Note: the PDK is modified. The flow below ran on IHP SG13G2 with a modified .lib file, in which the cells' delays, pin capacitances and power were randomly rescaled. The results are therefore not those of the original IHP SG13G2. The other PDK files (.lef, .gds, wire RC) are unchanged.

File: src/rtl/cu_pkg.sv
// cu_pkg: micro-field layout, loader state encoding and register control codes shared with control_unit
package cu_pkg;
    localparam int F1_W   = 3;
    localparam int F2_W   = 3;
    localparam int F3_W   = 3;
    localparam int CD_W   = 2;
    localparam int BR_W   = 2;
    localparam int ADDR_W = 7;
    localparam int WORD_W = F1_W + F2_W + F3_W + CD_W + BR_W + ADDR_W;
    localparam int ADDR_LSB = 0;
    localparam int BR_LSB   = ADDR_LSB + ADDR_W;
    localparam int CD_LSB   = BR_LSB + BR_W;
    localparam int F3_LSB   = CD_LSB + CD_W;
    localparam int F2_LSB   = F3_LSB + F3_W;
    localparam int F1_LSB   = F2_LSB + F2_W;
    localparam logic [2:0] LOAD = 3'b100;
    localparam logic [2:0] CLR  = 3'b010;
    localparam logic [2:0] INC  = 3'b001;
    typedef enum logic [3:0] {
        S_IDLE, S_HDR, S_B0, S_B1, S_B2, S_WR, S_CHK, S_DONE, S_ERR
    } ld_state_t;
endpackage

File: src/rtl/microcode_loader_assembler.sv
// mc_word_assembler: shifts stream bytes into a microinstruction and keeps the running XOR checksum
module mc_word_assembler #(
    parameter int WORD_W = 20
) (
    input  logic              clk,
    input  logic              reset,
    input  logic              clr,
    input  logic              shift,
    input  logic              acc,
    input  logic [7:0]        byte_in,
    output logic [WORD_W-1:0] word,
    output logic [7:0]        csum
);
    logic [WORD_W-9:0] sr;
    // the third byte completes the word combinationally so the top can latch it on that transfer
    assign word = {sr, byte_in};
    always_ff @(posedge clk) begin
        if (reset) begin
            sr   <= '0;
            csum <= '0;
        end else begin
            if (shift) sr <= {sr[WORD_W-17:0], byte_in};
            csum <= clr ? 8'h00 : acc ? csum ^ byte_in : csum;
        end
    end
endmodule

File: src/rtl/microcode_loader.sv
// microcode_loader: receives a framed byte stream, writes the control store and holds the sequencer until a verified load
module microcode_loader #(
    parameter int ADDR_W = cu_pkg::ADDR_W,
    parameter int WORD_W = cu_pkg::WORD_W
) (
    input  logic              clk,
    input  logic              reset,
    input  logic              start,
    input  logic [7:0]        byte_in,
    input  logic              byte_valid,
    output logic              byte_ready,
    output logic              mem_wen,
    output logic [ADDR_W-1:0] mem_addr,
    output logic [WORD_W-1:0] mem_din,
    output logic              cpu_hold,
    output logic              busy,
    output logic              done,
    output logic              error,
    output logic [ADDR_W:0]   word_count
);
    import cu_pkg::*;
    ld_state_t         state;
    logic [ADDR_W-1:0] last_idx;
    logic              xfer;
    logic              start_ok;
    logic [2:0]        addr_op;
    logic [WORD_W-1:0] word;
    logic [7:0]        csum;
    assign byte_ready = state inside {S_HDR, S_B0, S_B1, S_B2, S_CHK};
    assign busy       = state inside {S_HDR, S_B0, S_B1, S_B2, S_WR, S_CHK};
    assign done       = state == S_DONE;
    assign error      = state == S_ERR;
    assign cpu_hold   = state != S_DONE;
    assign mem_wen    = state == S_WR;
    assign xfer       = byte_valid & byte_ready;
    assign start_ok   = start & (state inside {S_IDLE, S_DONE, S_ERR});
    assign addr_op    = start_ok ? CLR : state == S_WR ? INC : 3'b000;
    mc_word_assembler #(.WORD_W(WORD_W)) u_asm (
        .clk     (clk),
        .reset   (reset),
        .clr     (start_ok),
        .shift   (xfer & (state inside {S_B0, S_B1})),
        .acc     (xfer & (state != S_CHK)),
        .byte_in (byte_in),
        .word    (word),
        .csum    (csum)
    );
    always_ff @(posedge clk) begin
        if (reset) begin
            state      <= S_IDLE;
            mem_addr   <= '0;
            mem_din    <= '0;
            word_count <= '0;
            last_idx   <= '0;
        end else begin
            mem_addr   <= addr_op == CLR ? '0 : addr_op == INC ? mem_addr + 1'b1 : mem_addr;
            word_count <= start_ok ? '0 : state == S_WR ? word_count + 1'b1 : word_count;
            case (state)
                S_IDLE, S_DONE, S_ERR: if (start_ok) state <= S_HDR;
                S_HDR: if (xfer) begin
                    last_idx <= byte_in[ADDR_W-1:0];
                    state    <= S_B0;
                end
                S_B0:  if (xfer) state <= |byte_in[7:4] ? S_ERR : S_B1;
                S_B1:  if (xfer) state <= S_B2;
                S_B2:  if (xfer) begin
                    mem_din <= word;
                    state   <= S_WR;
                end
                // word_count is the pre-increment index of the word just written
                S_WR:  state <= word_count < {1'b0, last_idx} ? S_B0 : S_CHK;
                S_CHK: if (xfer) state <= byte_in == csum ? S_DONE : S_ERR;
                default: state <= S_IDLE;
            endcase
        end
    end
endmodule
File: config.mk
export PLATFORM = ihp-sg13g2
export DESIGN_NAME = microcode_loader
export DESIGN_NICKNAME = d
export VERILOG_FILES = /design/src/rtl/cu_pkg.sv /design/src/rtl/microcode_loader_assembler.sv /design/src/rtl/microcode_loader.sv
export SDC_FILE = /design/constraint.sdc
export NUM_CORES = 1
export LEC_CHECK = 0
export BUFFER_PORTS_ARGS = -buffer_cell sg13g2_buf_2
export CAP_MARGIN = 5
export CORE_MARGIN = 22
export CORE_UTILIZATION = 35
export DETAILED_ROUTE_END_ITERATION = 7
export LIB_FILES = /design/modified/sg13g2_stdcell_typ_1p20V_25C.lib
export PLACE_DENSITY = 0.63
export SETUP_SLACK_MARGIN = 0.02
export SYNTH_ARGS = -nofsm -noshare
export SYNTH_HDL_FRONTEND = slang
export SYNTH_HIERARCHICAL = 1
export SYNTH_SLANG_ARGS = --single-unit
File: constraint.sdc
create_clock -name clk -period 1.3 [get_ports clk]
set_input_delay 0.13 -clock clk [delete_from_list [all_inputs] [get_ports clk]]
set_output_delay 0.13 -clock clk [all_outputs]
set_load 0.02 [all_outputs]
File: ihp-sg13g2_excerpts/config.mk
# Excerpt of ihp-sg13g2/config.mk
# A value set with ?= is a default, which the design's own settings replace.
export DONT_USE_CELLS += \
sg13g2_lgcp_1 \
sg13g2_sighold \
sg13g2_slgcp_1 \
sg13g2_dfrbp_2
export CORE_MARGIN ?= 17.5
export PLACE_DENSITY ?= 0.65
export MIN_ROUTING_LAYER    ?= Metal2
export MAX_ROUTING_LAYER    ?= Metal5
File: ihp-sg13g2_excerpts/tech.lef
# Excerpt of ihp-sg13g2/lef/sg13g2_tech.lef
LAYER Metal2
  TYPE ROUTING ;
  DIRECTION VERTICAL ;
  PITCH 0.48 ;
  WIDTH 0.20 ;
END Metal2
LAYER Metal3
  TYPE ROUTING ;
  DIRECTION HORIZONTAL ;
  PITCH 0.42 ;
  WIDTH 0.20 ;
END Metal3
LAYER Metal4
  TYPE ROUTING ;
  DIRECTION VERTICAL ;
  PITCH 0.48 ;
  WIDTH 0.20 ;
END Metal4
LAYER Metal5
  TYPE ROUTING ;
  DIRECTION HORIZONTAL ;
  PITCH 0.42 ;
  WIDTH 0.20 ;
END Metal5
# Excerpt of ihp-sg13g2/lef/sg13g2_stdcell.lef
SITE CoreSite
  CLASS CORE ;
  SIZE 0.48 BY 3.78 ;
END CoreSite
File: ihp-sg13g2_excerpts/setRC.tcl
# Excerpt of ihp-sg13g2/setRC.tcl
# Resistance in kohm and capacitance in pF, per um of wire. Final timing uses extracted values instead.
set_layer_rc -layer Metal2 -resistance 2.53519E-03 -capacitance 1.69121E-04
set_layer_rc -layer Metal3 -resistance 1.54329E-03 -capacitance 1.82832E-04
set_layer_rc -layer Metal4 -resistance 6.31424E-04 -capacitance 1.66454E-04
set_layer_rc -layer Metal5 -resistance 6.84051E-04 -capacitance 8.57431E-05
set_wire_rc -signal -resistance 2.07259E-03 -capacitance 1.73072E-04
set_wire_rc -clock -resistance 2.48603E-03 -capacitance 1.44812E-04
File: ihp-sg13g2_excerpts/modified/cells.lib
/* modified .lib: these are not the original PDK's values */
/* An excerpt, not the whole library; the values are the modified ones that the flow read. It holds,
   for a selection of cell families, the type with the most total area after synthesis of the first
   run. Some cells of the worst setup path after layout of the first run are included. Delay tables
   are given for some arcs of that path, cut to the rows and columns near its slews and loads. Where
   several tables fit an arc's edges, the slowest sets its delay; tables that set no delay on this
   path are left out. The other tables are samples, cut to their first index points. Everything else
   is left out. */
/* /design/modified/sg13g2_stdcell_typ_1p20V_25C.lib (modified) */
library (sg13g2_stdcell_typ_1p20V_25C) {
  delay_model : table_lookup;
  capacitive_load_unit (1,pf);
  leakage_power_unit : "1pW";
  time_unit : "1ns";
  voltage_unit : "1V";
  nom_voltage : 1.2;
  power_lut_template (POWER_7x7ds1) {
    variable_1 : input_transition_time;
    variable_2 : total_output_net_capacitance;
  }
  lu_table_template (TIMING_DELAY_7x7ds1) {
    variable_1 : input_net_transition;
    variable_2 : total_output_net_capacitance;
  }
  power_lut_template (passive_POWER_7x1ds1) {
    variable_1 : input_transition_time;
  }
  cell (sg13g2_a21oi_1) {
    area : 9.072;
    cell_leakage_power : 69.831;
    pin (Y) {
      direction : "output";
      function : "!((A1*A2)+B1)";
    }
    pin (A1) {
      direction : "input";
      capacitance : 0.00283308;
    }
    pin (A2) {
      direction : "input";
      capacitance : 0.00286652;
    }
    pin (B1) {
      direction : "input";
      capacitance : 0.00270559;
    }
  }
  cell (sg13g2_a221oi_1) {
    area : 14.5152;
    pin (Y) {
      direction : "output";
      function : "!((A1*A2)+(B1*B2)+C1)";
      timing () {
        related_pin : "B1";
        timing_sense : negative_unate;
        timing_type : combinational;
        when : "(A1 * !A2 * B2 * !C1)";
        cell_rise (TIMING_DELAY_7x7ds1) {
          index_1 ("0.0966, 0.174");
          index_2 ("0.001, 0.0234, 0.039");
          values ( \
            "0.113558, 0.303134, 0.431615", \
            "0.131675, 0.327283, 0.456087" \
          );
        }
      }
    }
    pin (A1) {
      direction : "input";
      capacitance : 0.00278856;
    }
    pin (A2) {
      direction : "input";
      capacitance : 0.00282232;
    }
    pin (B1) {
      direction : "input";
      capacitance : 0.00274906;
    }
    pin (B2) {
      direction : "input";
      capacitance : 0.00283935;
    }
    pin (C1) {
      direction : "input";
      capacitance : 0.00268455;
    }
  }
  cell (sg13g2_and2_1) {
    area : 9.072;
    cell_leakage_power : 134.858;
    pin (X) {
      direction : "output";
      function : "(A*B)";
    }
    pin (A) {
      direction : "input";
      capacitance : 0.00175437;
    }
    pin (B) {
      direction : "input";
      capacitance : 0.00174992;
    }
  }
  cell (sg13g2_and4_1) {
    area : 14.5152;
    pin (X) {
      direction : "output";
      function : "(A*B*C*D)";
      timing () {
        related_pin : "C";
        timing_sense : positive_unate;
        timing_type : combinational;
        cell_rise (TIMING_DELAY_7x7ds1) {
          index_1 ("0.0966, 0.174, 0.3294, 0.6408");
          index_2 ("0.001, 0.0234, 0.039");
          values ( \
            "0.185303, 0.279663, 0.331009", \
            "0.209684, 0.305341, 0.356826", \
            "0.24807, 0.347295, 0.399179", \
            "0.305323, 0.410765, 0.46345" \
          );
        }
      }
    }
    pin (A) {
      direction : "input";
      capacitance : 0.00163514;
    }
    pin (B) {
      direction : "input";
      capacitance : 0.0017221;
    }
    pin (C) {
      direction : "input";
      capacitance : 0.00171892;
    }
    pin (D) {
      direction : "input";
      capacitance : 0.00172441;
    }
  }
  cell (sg13g2_buf_2) {
    area : 9.072;
    pin (X) {
      direction : "output";
      function : "A";
      timing () {
        related_pin : "A";
        timing_sense : positive_unate;
        timing_type : combinational;
        cell_fall (TIMING_DELAY_7x7ds1) {
          index_1 ("0.0186, 0.0966");
          index_2 ("0.001, 0.0468");
          values ( \
            "0.0763096, 0.15321", \
            "0.121661, 0.200186" \
          );
        }
      }
    }
    pin (A) {
      direction : "input";
      capacitance : 0.00214779;
    }
  }
  cell (sg13g2_buf_8) {
    area : 23.5872;
    cell_leakage_power : 561.079;
    pin (X) {
      direction : "output";
      function : "A";
    }
    pin (A) {
      direction : "input";
      capacitance : 0.00702394;
    }
  }
  cell (sg13g2_dfrbpq_1) {
    area : 48.9888;
    cell_leakage_power : 418.623;
    pin (Q) {
      direction : "output";
      function : "IQ";
      timing () {
        related_pin : "CLK";
        timing_sense : non_unate;
        timing_type : rising_edge;
        cell_rise (TIMING_DELAY_7x7ds1) {
          index_1 ("0.0186, 0.0966, 0.174");
          index_2 ("0.001, 0.0234");
          values ( \
            "0.110982, 0.157305", \
            "0.137657, 0.184388", \
            "0.155882, 0.202527" \
          );
        }
      }
    }
    pin (CLK) {
      direction : "input";
      capacitance : 0.00210496;
      internal_power () {
        rise_power (passive_POWER_7x1ds1) {
          index_1 ("0.0186, 0.0966, 0.174");
          values ( \
            "0.0112677, 0.0108737, 0.0109006" \
          );
        }
      }
    }
    pin (D) {
      direction : "input";
      capacitance : 0.00107891;
    }
    pin (RESET_B) {
      direction : "input";
      capacitance : 0.00386586;
    }
    ff (IQ,IQN) {
      clear : "RESET_B'";
      clocked_on : "CLK";
      next_state : "D";
    }
  }
  cell (sg13g2_inv_1) {
    area : 5.4432;
    cell_leakage_power : 48.5125;
    pin (Y) {
      direction : "output";
      function : "!(A)";
      timing () {
        related_pin : "A";
        timing_sense : negative_unate;
        timing_type : combinational;
        cell_rise (TIMING_DELAY_7x7ds1) {
          index_1 ("0.0186, 0.0966");
          index_2 ("0.001, 0.0234");
          values ( \
            "0.0226212, 0.0933866", \
            "0.0438167, 0.140117" \
          );
        }
      }
    }
    pin (A) {
      direction : "input";
      capacitance : 0.00235131;
    }
  }
  cell (sg13g2_mux2_1) {
    area : 18.144;
    cell_leakage_power : 204.461;
    pin (X) {
      direction : "output";
      function : "(!S*A0)+(S*A1)";
      timing () {
        related_pin : "A0";
        timing_sense : positive_unate;
        timing_type : combinational;
        cell_rise (TIMING_DELAY_7x7ds1) {
          index_1 ("0.0186, 0.0966, 0.174");
          index_2 ("0.001, 0.0234, 0.039");
          values ( \
            "0.0629876, 0.119291, 0.154682", \
            "0.0913016, 0.14787, 0.183338", \
            "0.110569, 0.16785, 0.203431" \
          );
        }
      }
    }
    pin (A0) {
      direction : "input";
      capacitance : 0.00255811;
    }
    pin (A1) {
      direction : "input";
      capacitance : 0.00265384;
    }
    pin (S) {
      direction : "input";
      capacitance : 0.00464629;
    }
  }
  cell (sg13g2_nand2_1) {
    area : 7.2576;
    cell_leakage_power : 47.1224;
    pin (Y) {
      direction : "output";
      function : "!(A*B)";
      timing () {
        related_pin : "A";
        timing_sense : negative_unate;
        timing_type : combinational;
        cell_rise (TIMING_DELAY_7x7ds1) {
          index_1 ("0.0186, 0.0966");
          index_2 ("0.001, 0.0234, 0.039");
          values ( \
            "0.0211277, 0.0807801, 0.120989", \
            "0.0406462, 0.120447, 0.162091" \
          );
        }
      }
      internal_power () {
        related_pin : "B";
        rise_power (POWER_7x7ds1) {
          index_1 ("0.0186, 0.0966");
          index_2 ("0.001, 0.0234");
          values ( \
            "0.00120843, 0.00129983", \
            "0.00111393, 0.0012155" \
          );
        }
      }
    }
    pin (A) {
      direction : "input";
      capacitance : 0.00207787;
    }
    pin (B) {
      direction : "input";
      capacitance : 0.00214425;
    }
  }
  cell (sg13g2_nor2_1) {
    area : 7.2576;
    cell_leakage_power : 45.6079;
    pin (Y) {
      direction : "output";
      function : "!(A+B)";
    }
    pin (A) {
      direction : "input";
      capacitance : 0.00288865;
    }
    pin (B) {
      direction : "input";
      capacitance : 0.00277311;
    }
  }
  cell (sg13g2_nor4_2) {
    area : 21.7728;
    pin (Y) {
      direction : "output";
      function : "!(A+B+C+D)";
      timing () {
        related_pin : "A";
        timing_sense : negative_unate;
        timing_type : combinational;
        cell_rise (TIMING_DELAY_7x7ds1) {
          index_1 ("0.0186, 0.0966");
          index_2 ("0.001, 0.0468, 0.078");
          values ( \
            "0.1201, 0.417003, 0.616134", \
            "0.147593, 0.44509, 0.644935" \
          );
        }
      }
    }
    pin (A) {
      direction : "input";
      capacitance : 0.00547094;
    }
    pin (B) {
      direction : "input";
      capacitance : 0.0054313;
    }
    pin (C) {
      direction : "input";
      capacitance : 0.00538846;
    }
    pin (D) {
      direction : "input";
      capacitance : 0.00525727;
    }
  }
  cell (sg13g2_o21ai_1) {
    area : 9.072;
    cell_leakage_power : 146.902;
    pin (Y) {
      direction : "output";
      function : "!((A1+A2)*B1)";
      timing () {
        related_pin : "A1";
        timing_sense : negative_unate;
        timing_type : combinational;
        cell_rise (TIMING_DELAY_7x7ds1) {
          index_1 ("0.0186, 0.0966");
          index_2 ("0.001, 0.0234");
          values ( \
            "0.0661731, 0.221391", \
            "0.0943948, 0.253472" \
          );
        }
      }
    }
    pin (A1) {
      direction : "input";
      capacitance : 0.00316926;
    }
    pin (A2) {
      direction : "input";
      capacitance : 0.00314016;
    }
    pin (B1) {
      direction : "input";
      capacitance : 0.00301705;
    }
  }
  cell (sg13g2_or2_1) {
    area : 9.072;
    cell_leakage_power : 64.3412;
    pin (X) {
      direction : "output";
      function : "(A+B)";
      timing () {
        related_pin : "A";
        timing_sense : positive_unate;
        timing_type : combinational;
        cell_rise (TIMING_DELAY_7x7ds1) {
          index_1 ("0.0186, 0.0966, 0.174");
          index_2 ("0.001, 0.0234");
          values ( \
            "0.0400204, 0.0868621", \
            "0.0664066, 0.11362", \
            "0.0834229, 0.131253" \
          );
        }
      }
    }
    pin (A) {
      direction : "input";
      capacitance : 0.00229594;
    }
    pin (B) {
      direction : "input";
      capacitance : 0.00213632;
    }
  }
  cell (sg13g2_tiehi) {
    area : 7.2576;
    cell_leakage_power : 69.0987;
    pin (L_HI) {
      direction : "output";
      function : "1";
    }
  }
  cell (sg13g2_xor2_1) {
    area : 14.5152;
    cell_leakage_power : 212.54;
    pin (X) {
      direction : "output";
      function : "(A^B)";
      timing () {
        related_pin : "A";
        timing_sense : positive_unate;
        timing_type : combinational;
        when : "!B";
        cell_fall (TIMING_DELAY_7x7ds1) {
          index_1 ("0.0966, 0.174");
          index_2 ("0.001, 0.0234");
          values ( \
            "0.0990947, 0.15226", \
            "0.11562, 0.170258" \
          );
        }
      }
      internal_power () {
        related_pin : "B";
        rise_power (POWER_7x7ds1) {
          index_1 ("0.0186, 0.0966");
          index_2 ("0.001, 0.0234, 0.039");
          values ( \
            "0.00437871, 0.00412071, 0.00398732", \
            "0.0039493, 0.00391509, 0.00382891" \
          );
        }
      }
    }
    pin (A) {
      direction : "input";
      capacitance : 0.00476857;
    }
    pin (B) {
      direction : "input";
      capacitance : 0.00426256;
    }
  }
}
# results with the modified .lib
# The excerpt's cells in the synthesized netlist of the first run
# cell count total_area_um2
set synth_cell_usage {}
lappend synth_cell_usage {dfrbpq_1 66 3233.3}
lappend synth_cell_usage {nand2_1 70 508.0}
lappend synth_cell_usage {xor2_1 25 362.9}
lappend synth_cell_usage {a21oi_1 33 299.4}
lappend synth_cell_usage {nor2_1 26 188.7}
lappend synth_cell_usage {mux2_1 7 127.0}
lappend synth_cell_usage {buf_8 5 117.9}
lappend synth_cell_usage {a221oi_1 5 72.6}
lappend synth_cell_usage {and2_1 8 72.6}
lappend synth_cell_usage {buf_2 6 54.4}
lappend synth_cell_usage {inv_1 9 49.0}
lappend synth_cell_usage {o21ai_1 5 45.4}
lappend synth_cell_usage {or2_1 5 45.4}
lappend synth_cell_usage {and4_1 2 29.0}
lappend synth_cell_usage {nor4_2 1 21.8}
lappend synth_cell_usage {tiehi 2 14.5}
lappend synth_cell_usage {{types not in the excerpt (17)} 93 961.6}
lappend synth_cell_usage {total 368 6203.4}

# Cell delays on the worst setup path of the routed design of the first run
# With extracted wires. A load is pins plus wire; the timer also models wire resistance, so a delay can differ from the table's value at that load.
dict set report layout_launch {
  path_type {input-to-reg}
  port_arrival_ns 0.1300
}
# cell arc edge_in_out wire_delay_in_ns input_slew_ns output_load_pF arc_delay_ns t_out_ns
set layout_path_arcs {}
lappend layout_path_arcs {dlygate4sd3_1 {A -> X} {fall -> fall} 0.0000 0.0000 0.0035 0.4468 0.5768}
lappend layout_path_arcs {buf_2 {A -> X} {fall -> fall} 0.0000 0.0479 0.0432 0.1638 0.7406}
lappend layout_path_arcs {xor2_1 {A -> X} {fall -> fall} 0.0011 0.0986 0.0077 0.1154 0.8571}
lappend layout_path_arcs {nor4_2 {A -> Y} {fall -> rise} 0.0001 0.0613 0.0172 0.2402 1.0974}
lappend layout_path_arcs {and4_1 {C -> X} {rise -> rise} 0.0004 0.2140 0.0071 0.2459 1.3437}
lappend layout_path_arcs {a21oi_1 {B1 -> Y} {rise -> fall} 0.0001 0.0621 0.0106 0.0582 1.4019}
lappend layout_path_arcs {a221oi_1 {B1 -> Y} {fall -> rise} 0.0001 0.1060 0.0028 0.1308 1.5329}
dict set report layout_path_end {
  arrival_time_ns 1.5329
  required_time_ns 1.5963
  slack_ns 0.0634
}

# results with the modified .lib
==> flow_summary.yaml, run 1 <==
run_status:
  outcome: "finished, violations left"
  failed_checks: "max-fanout violations"
global_routing:
  grt_overflow_total: 0
  grt_pass1_wl_um: 18500
  grt_antenna_before_repair: 0
  grt.total_usage_pct: 5.32
  grt_max_degree: 17
  grt_pass1_vias: 2865
cts:
  root_buffer: "buf_4"
  cts_tree: "built"
  clkSlewWorstSetupHoldPaths_ns: 0.04
  cts_buffers: 17
  cts.htree.levels: 4
  cts_buffer_depth: 2
  cts.sinks: 66
  clock_latency_ns: 0.40
floorplanning:
  fp.coreArea_mm2: 0.0176
  design.die.area_mm2: 0.0314
  initial_core_util_pct: 35.3
  rows: 35
  io_pins: 53
  die_y_um: 177
  dieWidth_um: 177
  tap_cells: 0
timing:
  drv_fanout: 1
  hold_viol: 0
  finalSetupViolations: 0
  fin_crit_sh_pct: 95.1
  slew_viol_final: 0
  fin_ws_ns: 0.0634
  max_slew.worst_pin.slew_ns: 0.265
  post-route-min-period_ns: 1.24
  setup_tns_ns: 0
  max_freq_mhz: 809
  rsz0062_at_grt: "true"
  fin_skew_ns: 0.00488
  maxSlewHeadroom_pct: 89.4
setup_path:
  cp_max_fo: 6
  crit_arrival_ns: 1.53
  startpoint_type: "input port"
  critPathKind: "input port to flop"
  required_ns: 1.60
  end_kind: "flop"
logic_synthesis:
  ys_top_cells_by_area: "dfrbpq_1 52%, nand2_1 8.2%, xor2_1 5.8%, a21oi_1 4.8%, nor2_1 3.0%"
  avgSynthCellArea_um2: 16.9
  ys_top_cells_by_count: "70 x nand2_1, 66 x dfrbpq_1, 33 x a21oi_1"
  synth_top_area_share_pct: 52.1
  ys_ff_latch: 66
  syn-cell-area_mm2: 0.00620
  synth_cells: 368
  synth.most_common_cell: "nand2_1"
  ys.flop_type: "dfrbpq_1"
  yosysWarnings: 4
  yosysSeqAreaShare_pct: 52.1
  yosysTopAreaCell: "dfrbpq_1"
  synth_cell_types: 33
drt:
  wl_per_cell_um: 22.7
  drc: 0
  wirelength_um: 12100
  drtPass1Iterations: 4
  drtAntennaViolNets: 0
  drt_iter0_drc: 127
  vias: 2802
  viasPerCell: 5.25
pwr:
  p_leak_nw: 726
  fin_total_pwr_w: 0.00624
  ir_worst_vdd_v: 0.00891
  powerDensity_mw_per_mm2: 789
placed_design:
  dp_slack_ns: 0.105
  gp_congestion: 0.491
  io_buffers: 52
  dp_hpwl_um: 9210
  dpl-instance-area_mm2: 0.00705
finish:
  layout-drive-gt1-share_pct: 22.7
  post-route-cell-area_mm2: 0.00791
  nets: 534
  syn_to_final_growth_pct: 27.5
  antenna_cells: 0
min_path:
  hold_path.class: "input port to flop"
flow_run:
  drv_cap: 0
## cell type report
type                    instances  area, um^2
multi-input cells             265        2640
flip-flops and latches         66        3240
clock buffers                  31         519
tie cells                      66         479
fillers                      1064        9680
inverters                       9        49.0
repair buffers                 97         980
## state kept, by name, indices dropped and copies added (netlist names)
name and cells:
mem_addr 7, last_idx 7, u_asm/csum 8, state 4, u_asm/sr 12, mem_din 20
word_count 8
## repair_timing
action,4_1_cts,5_1_grt
resized for setup,16,6
pin swaps,1,3
endpoints found under the setup margin,4,20
hold endpoints to repair,13,0
setup buffers,5,6
hold buffers,7,0
## worst max-delay path: stages
cell and delay (ns):
dlygate4sd3_1 0.45, buf_2 0.16, xor2_1 0.12, nor4_2 0.24, and4_1 0.25, a21oi_1 0.06, a221oi_1 0.13
## stage by stage
stage                     hold slack, ns  instances  util, %
after CTS                         0.0250        528     44.4
after global routing              0.0466        534     45.0
after floorplan                    0.170        432        -
after global placement             0.212        485     40.1
after detailed placement           0.216        485     40.1
final                             0.0511        534     45.0
## layout by cell type (no fill, tap or decap), types with 5 or more instances in the layout
master	n
nand2_1	70
buf_2	68
tiehi	66
dfrbpq_1	63
a21oi_1	32
buf_1	29
nor2_1	25
xor2_1	25
buf_8	23
nand2b_1	19
nor2_2	10
inv_1	9
a21oi_2	9
nor2b_1	8
and2_1	8
mux2_1	7
dlygate4sd3_1	7
nand3_1	6
xnor2_1	6
or2_1	5
o21ai_1	5
nor3_1	5
a221oi_1	5
## report_power, final
group	internal (W)	switching [W]	total (W)
clock	0.00113	0.000523	0.00166
combinational	0.000671	0.000743	0.00141
sequential	0.00307	0.0000993	0.00317
## worst paths after layout
| kind | startpoint | to | slack, ns | cells past startpoint |
|---|---|---|---|---|
| min reg2reg | u_asm/sr[10]$_SDFFE_PP0P_ | mem_din[18]$_SDFFE_PP0P_ | 0.22 | 2 |
| min | start | word_count[4]$_SDFFE_PP0P_ | 0.05 | 4 |
| max reg2reg | state[3]$_SDFFE_PP0P_ | u_asm/csum[2]$_SDFFE_PP0P_ | 0.09 | 9 |
| max | byte_in[5] | state[1]$_SDFFE_PP0P_ | 0.06 | 7 |
## logic make-up after synthesis
family | synth area share [%]
AO/OA/AOI/OAI | 8.98
buffers and inverters | 5.44
AND/OR/NAND/NOR | 23.9
multiplexers | 2.05
other | 0.234
flip-flops | 52.1
XOR/XNOR | 7.25
## routing by layer
layer / GRT usage (%) / vias to the layer above / wire (um) / share of wire, %
Metal1: - / 1512 / - / -
Metal2: 14.0 / 1234 / 6820 / 56
Metal3: 7.99 / 56 / 5040 / 42
Metal4: 0.0438 / 0 / 279 / 2.3
Metal5: 0 / - / 0 / 0
Note: power is estimated with default switching activity, not from simulation.
==> run 2: changes to the inputs <==
Settings changed: ABC_AREA set to 1.
Clock period 1.3 ns to 1.5 ns, I/O delays scaled along.
# results with the modified .lib
==> flow_summary.yaml, run 2 <==
run_status:
  outcome: "finished, violations left"
  failed_checks: "max-fanout violations"
logic_synthesis:
  ys_top_cells_by_count: "89 x nand2_1, 66 x dfrbpq_1, 65 x inv_1"
  ys_ff_latch: 66
  synth_compound_area_share_pct: 13.3
  avgSynthCellArea_um2: 14.7
  synth_cell_types: 27
  yosysTopAreaCell: "dfrbpq_1"
  synth.most_common_cell: "nand2_1"
  synthMuxAreaShare_pct: 0
  synth_xor_area_share_pct: 3.48
  syn-cell-area_mm2: 0.00626
  yosysWarnings: 4
  yosysSeqAreaShare_pct: 51.7
  synth_comb_area_leader: "simple AND/OR/NAND/NOR gates"
  ys_top_cells_by_area: "dfrbpq_1 52%, nand2_1 10%, a21oi_1 7.8%, inv_1 5.7%, o21ai_1 5.5%"
  synth_top_area_share_pct: 51.7
  ys.flop_type: "dfrbpq_1"
  synth_cells: 425
  yosys.area_share.simple_pct: 21.3
setup_path:
  reg2reg_to: "u_asm/csum[3]$_SDFFE_PP0P_"
  critPathCapture: "busy"
  critical_path_depth: 6
  end_kind: "primary output"
  startpoint: "state[0]$_SDFFE_PP0P_"
  ff2ff_path_depth: 12
  required_ns: 1.35
  crit_chain: "inv_4, nor3_2, nand2_2, buf_1, nand2_1, buf_2"
  critPathKind: "flop to primary output"
  slowest_stage: "dfrbpq_1"
  crit_arrival_ns: 1.18
  critPathBufInv: 3
  critPathTopFamily: "buffers and inverters"
  cp_max_fo: 7
  cpPeakStageDelay_ns: 0.16
  startpoint_type: "flop"
  r2r_slack_ns: 0.25
  reg2reg_from: "state[3]$_SDFFE_PP0P_"
cts:
  cts-resized-gates: 0
  clkSlewWorstSetupHoldPaths_ns: 0.04
  root_buffer: "buf_4"
  clock_latency_ns: 0.40
  cts_buffers: 17
  cts_tree: "built"
  cts_buffer_depth: 2
  cts.htree.levels: 4
  cts.sinks: 66
timing:
  max_freq_mhz: 752
  hold_viol: 0
  slew_viol_final: 0
  drv_fanout: 1
  max_slew.worst_pin.slew_ns: 0.266
  fin_crit_sh_pct: 88.7
  maxSlewHeadroom_pct: 89.4
  setup_tns_ns: 0
  finalSetupViolations: 0
  rsz0062_at_grt: "false"
  post-route-min-period_ns: 1.33
  fin_skew_ns: 0.00455
placed_design:
  gp_congestion: 0.502
  dp_hpwl_um: 9020
  placed_cells_incl_taps: 543
  io_buffers: 52
floorplanning:
  tap_cells: 0
  io_pins: 53
  rows: 35
  dieWidth_um: 178
  fp.coreArea_mm2: 0.0177
  initial_core_util_pct: 35.5
  die_y_um: 178
  design.die.area_mm2: 0.0316
drt:
  wirelength_um: 11600
  drtPass1Iterations: 4
  wl_per_cell_um: 19.7
  viasPerCell: 4.95
  drtAntennaViolNets: 0
  vias: 2898
  drt_iter0_drc: 103
  drc: 0
finish:
  nets: 585
  final_cell_mix: "89 x nand2_1, 66 x buf_2, 66 x dfrbpq_1, 66 x tiehi, 65 x inv_1"
  largest_register_ffs: 20
  multi_input_area_mm2: 0.00239
  layout-drive-gt1-share_pct: 18.1
  seqCellArea_mm2: 0.00323
  final_common_cell: "nand2_1"
  syn_to_final_growth_pct: 24.7
  reg_top3: "mem_din: 20 flops, u_asm/sr: 12 flops"
  final_cells: 585
  largest-register: "mem_din"
  antenna_cells: 0
  post-route-util_pct: 44.2
  fillCellCount: 1121
pwr:
  swShare_pct: 21.6
  pwr-share-comb_pct: 17.2
  ir_worst_vdd_v: 0.00556
  p_leak_nw: 727
  pwr-share-seq_pct: 55.0
  internal_power_w: 0.00400
  p_sw_w: 0.00110
  clock_power_share_pct: 27.8
  powerDensity_mw_per_mm2: 653
  fin_total_pwr_w: 0.00510
global_routing:
  grt_pass1_vias: 2984
  grt_max_degree: 17
  grt_overflow_total: 0
  use_metal3_pct: 8.28
  metal2_usage_pct: 13.3
  grtUsagemetal4_pct: 0
  busiest_layer: "Metal2"
  grt.total_usage_pct: 5.24
  grt_antenna_before_repair: 0
  grt_pass1_wl_um: 18400
min_path:
  hold_path.class: "input port to flop"
flow_run:
  drv_cap: 0
-- run 2: logic make-up (layout without fill, tap and decap cells) --
logic type      after synthesis  in the layout
buf+inv                      91            187
other cells                   2             66
simple gates                159            159
compound gates               92             92
flops                        66             66
xor+xnor                     15             15
-- run 2: layout make-up --
class / instances / share of cell area [%]
clock buffers: 31 / 6.65
inverters: 70 / 5.09
multi-input cells: 266 / 30.6
flip-flops and latches: 66 / 41.4
tie cells: 66 / 6.14
repair buffers: 86 / 10.1
-- run 2: layer usage --
metal | routed length, um | vias to the layer above
Metal5 | 0 | -
Metal4 | 123 | 0
Metal3 | 4990 | 40
Metal2 | 6440 | 1229
Metal1 | - | 1629
-- run 2: power by group through the flow --
stage | Clock (W) | Sequential, W | Combinational (W)
after CTS | 0.00146 | 0.00281 | 0.000884
after detailed placement | 0 | 0.00284 | 0.000870
after global routing | 0.00155 | 0.00282 | 0.00102
final | 0.00142 | 0.00281 | 0.000878
after floorplan | 0 | 0.00287 | 0.000555
after global placement | 0 | 0.00283 | 0.000849
-- run 2: through the flow --
stage | area (um^2) | setup slack [ns] | hold WS, ns
after floorplan | 6720 | 0.369 | 0.190
after global routing | 7810 | 0.0526 | 0.00858
final | 7810 | 0.170 | 0.0327
after CTS | 7750 | 0.0959 | 0.00227
after detailed placement | 7140 | 0.290 | 0.215
after global placement | 7140 | 0.346 | 0.212
-- run 2: how the worst min path moves through the flow --
stage                             start                  endpoint  cells after the start  slack (ns)
2_1_floorplan                     reset  u_asm/sr[0]$_SDFFE_PP0P_                      1        0.19
3_3_place_gp   mem_din[18]$_SDFFE_PP0P_  mem_din[18]$_SDFFE_PP0P_                      2        0.21
3_5_place_dp   mem_din[19]$_SDFFE_PP0P_  mem_din[19]$_SDFFE_PP0P_                      2        0.21
4_1_cts                      byte_in[4]  u_asm/sr[4]$_SDFFE_PP0P_                      3       0.002
5_1_grt                      byte_in[6]  u_asm/sr[6]$_SDFFE_PP0P_                      3       0.009
6_report                     byte_in[6]  u_asm/sr[6]$_SDFFE_PP0P_                      3        0.03
-- run 2: what timing repair did --
action,CTS,global route
setup endpoints to repair,0,2
hold buffers,6,2
hold endpoints to repair,7,2
setup buffers,0,3
-- run 2: worst register-to-register path: stages (launching register included) --
cell	delay, ns
dfrbpq_1	0.16
inv_1	0.05
nand2_2	0.07
o21ai_1	0.15
inv_2	0.07
nor2_2	0.08
nand2b_1	0.06
inv_1	0.09
buf_1	0.21
nand2_2	0.07
nand2_1	0.05
nand2_2	0.05
nor2b_2	0.04
==> run 3: changes to the inputs <==
Settings changed: SYNTH_HIERARCHICAL 1 to unset.
# results with the modified .lib
==> flow_summary.yaml, run 3 <==
run_status:
  outcome: "finished, violations left"
  failed_checks: "max-fanout violations"
timing:
  fin_crit_sh_pct: 88.5
  max_freq_mhz: 753
  rsz0062_at_grt: "false"
  finalSetupViolations: 0
  fin_skew_ns: 0.00453
  drv_fanout: 1
  maxSlewHeadroom_pct: 90.1
  hold_viol: 0
  max_slew.worst_pin.slew_ns: 0.249
  setup_tns_ns: 0
  slew_viol_final: 0
  post-route-min-period_ns: 1.33
  holdWs_ns: 0.0188
floorplanning:
  io_pins: 53
  dieWidth_um: 174
  design.die.area_mm2: 0.0304
  tap_cells: 0
  rows: 34
  initial_core_util_pct: 35.5
  fp.coreArea_mm2: 0.0167
  die_y_um: 174
logic_synthesis:
  syn-cell-area_mm2: 0.00594
  yosysSeqAreaShare_pct: 54.4
  ys_top_cells_by_area: "dfrbpq_1 54%, a21oi_1 9.2%, o21ai_1 8.4%, nand2_1 6.7%, inv_1 6.1%"
  yosysWarnings: 1
  synth.most_common_cell: "inv_1"
  synth_cells: 387
  synth_top_area_share_pct: 54.4
  synth_cell_types: 29
  ys_ff_latch: 66
  ys_top_cells_by_count: "67 x inv_1, 66 x dfrbpq_1, 60 x a21oi_1"
  ys.flop_type: "dfrbpq_1"
  yosysTopAreaCell: "dfrbpq_1"
  avgSynthCellArea_um2: 15.3
finish:
  reg_top3: "mem_din: 20 flops, u_asm.sr: 12 flops"
  syn_to_final_growth_pct: 26.4
  largest-register: "mem_din"
  largest_register_ffs: 20
  final_cell_mix: "69 x buf_2, 67 x inv_1, 66 x dfrbpq_1, 66 x tiehi, 60 x a21oi_1"
  antenna_cells: 0
  layout-drive-gt1-share_pct: 18.4
  final_common_cell: "buf_2"
  post-route-util_pct: 44.9
  nets: 550
setup_path:
  critPathKind: "flop to primary output"
  slowest_stage: "dfrbpq_1"
  reg2reg_from: "state[1]$_SDFFE_PP0P_"
  cp_max_fo: 6
  r2r_slack_ns: 0.24
  startpoint_type: "flop"
  required_ns: 1.35
  crit_chain: "inv_2, nor3_2, nand2_2, inv_1, buf_2"
  cpPeakStageDelay_ns: 0.16
  reg2reg_to: "u_asm.sr[5]$_SDFFE_PP0P_"
  end_kind: "primary output"
  crit_arrival_ns: 1.18
  ff2ff_path_depth: 6
global_routing:
  grt_overflow_total: 0
  grt_pass1_vias: 2818
  grt.total_usage_pct: 5.20
  grt_pass1_wl_um: 17800
  grt_antenna_before_repair: 0
  grt_max_degree: 17
drt:
  wl_metal4_um: 404
  wl_per_cell_um: 20.4
  wirelength_um: 11200
  viasPerCell: 5.09
  metal2_length_um: 5930
  vias: 2799
  drtPass1Iterations: 4
  drt_iter0_drc: 140
  drc: 0
  drtAntennaViolNets: 0
  wl_metal3_um: 4860
placed_design:
  io_buffers: 52
  dp_hpwl_um: 8710
  gp_congestion: 0.517
cts:
  cts_buffer_depth: 2
  cts_buffers: 17
  cts_setup_buffers: 0
  clock_latency_ns: 0.40
  root_buffer: "buf_4"
  cts_tree: "built"
  cts.sinks: 66
  cts.htree.levels: 4
  clkSlewWorstSetupHoldPaths_ns: 0.04
min_path:
  hold_end: "last_idx[0]$_SDFFE_PP0P_"
  hp-start: "byte_in[0]"
  hold_path.class: "input port to flop"
  min_path_cells: 3
pwr:
  ir_worst_vdd_v: 0.00947
  powerDensity_mw_per_mm2: 686
  p_leak_nw: 684
flow_run:
  drv_cap: 0
run 3: cell count changes after synthesis, sizes merged, moves of 2 or more:
cell / change
nand2b: +2
xor2: -5
nor2b: -11
nand3: -6
a21oi: +9
nor4: -2
buf: -4
nand2: -39
nor2: -3
nor3: -2
xnor2: +5
o21ai: +17
run 3: layout make-up:
cell class              count  area (um^2)
tie cells                  66          479
multi-input cells         232         2140
flip-flops and latches     66         3230
repair buffers             84          737
inverters                  71          405
clock buffers              31          519
fillers                  1061         9210
run 3: worst max-delay path by stage:
stage                     startpoint  slack (ns)                          to
6_report       state[0]$_SDFFE_PP0P_        0.17                     mem_wen
5_1_grt        state[0]$_SDFFE_PP0P_        0.05                     mem_wen
4_1_cts        state[0]$_SDFFE_PP0P_        0.06                     mem_wen
3_5_place_dp   state[3]$_SDFFE_PP0P_        0.25    u_asm.sr[4]$_SDFFE_PP0P_
3_3_place_gp   state[3]$_SDFFE_PP0P_        0.31    u_asm.sr[4]$_SDFFE_PP0P_
2_1_floorplan  state[3]$_SDFFE_PP0P_        0.42  u_asm.csum[6]$_SDFFE_PP0P_
run 3: report_power, final:
part / internal (W) / switching (W)
registers: 0.00278 / 0.000101
logic: 0.000286 / 0.000551
clock network: 0.000983 / 0.000450
total: 0.00405 / 0.00110
run 3: critical path: cells and delay by family, from the launching register on:
kind,cells,cell delay (ns)
buf+inv,3,0.36
flops,1,0.16
simple gates,2,0.26
run 3: layer usage:
layer / part of all wire, % / global-route usage (%)
Metal4: 3.6 / 0.224
Metal5: 0 / 0
Metal3: 43 / 7.93
Metal2: 53 / 13.3
run 3: logic make-up (layout without fill, tap and decap cells):
logic type	Yosys count	in the layout	share of synthesized area, %
AO/OA/AOI/OAI	119	119	18.5
AND/OR/NAND/NOR	98	98	13.7
buffers and inverters	88	186	9.53
flip-flops	66	66	54.4
XOR/XNOR	15	15	3.67
other	1	66	0.122
run 3: per-stage QoR:
step                setup slack [ns]  instance area, um^2  total power, W  cells
floorplan                      0.421                 6410         0.00346    452
global placement               0.315                 6940         0.00372    516
detailed placement             0.246                 6940         0.00375    516
CTS                           0.0604                 7510         0.00520    550
global route                  0.0481                 7510         0.00540    550
finish                         0.172                 7510         0.00515    550
run 3: timing repair:
| item | 4_1_cts | 5_1_grt |
|---|---|---|
| gates resized for setup | 0 | 1 |
| setup endpoints to repair | 0 | 1 |
| endpoints found under the hold margin | 6 | 0 |
| hold buffers | 3 | 0 |
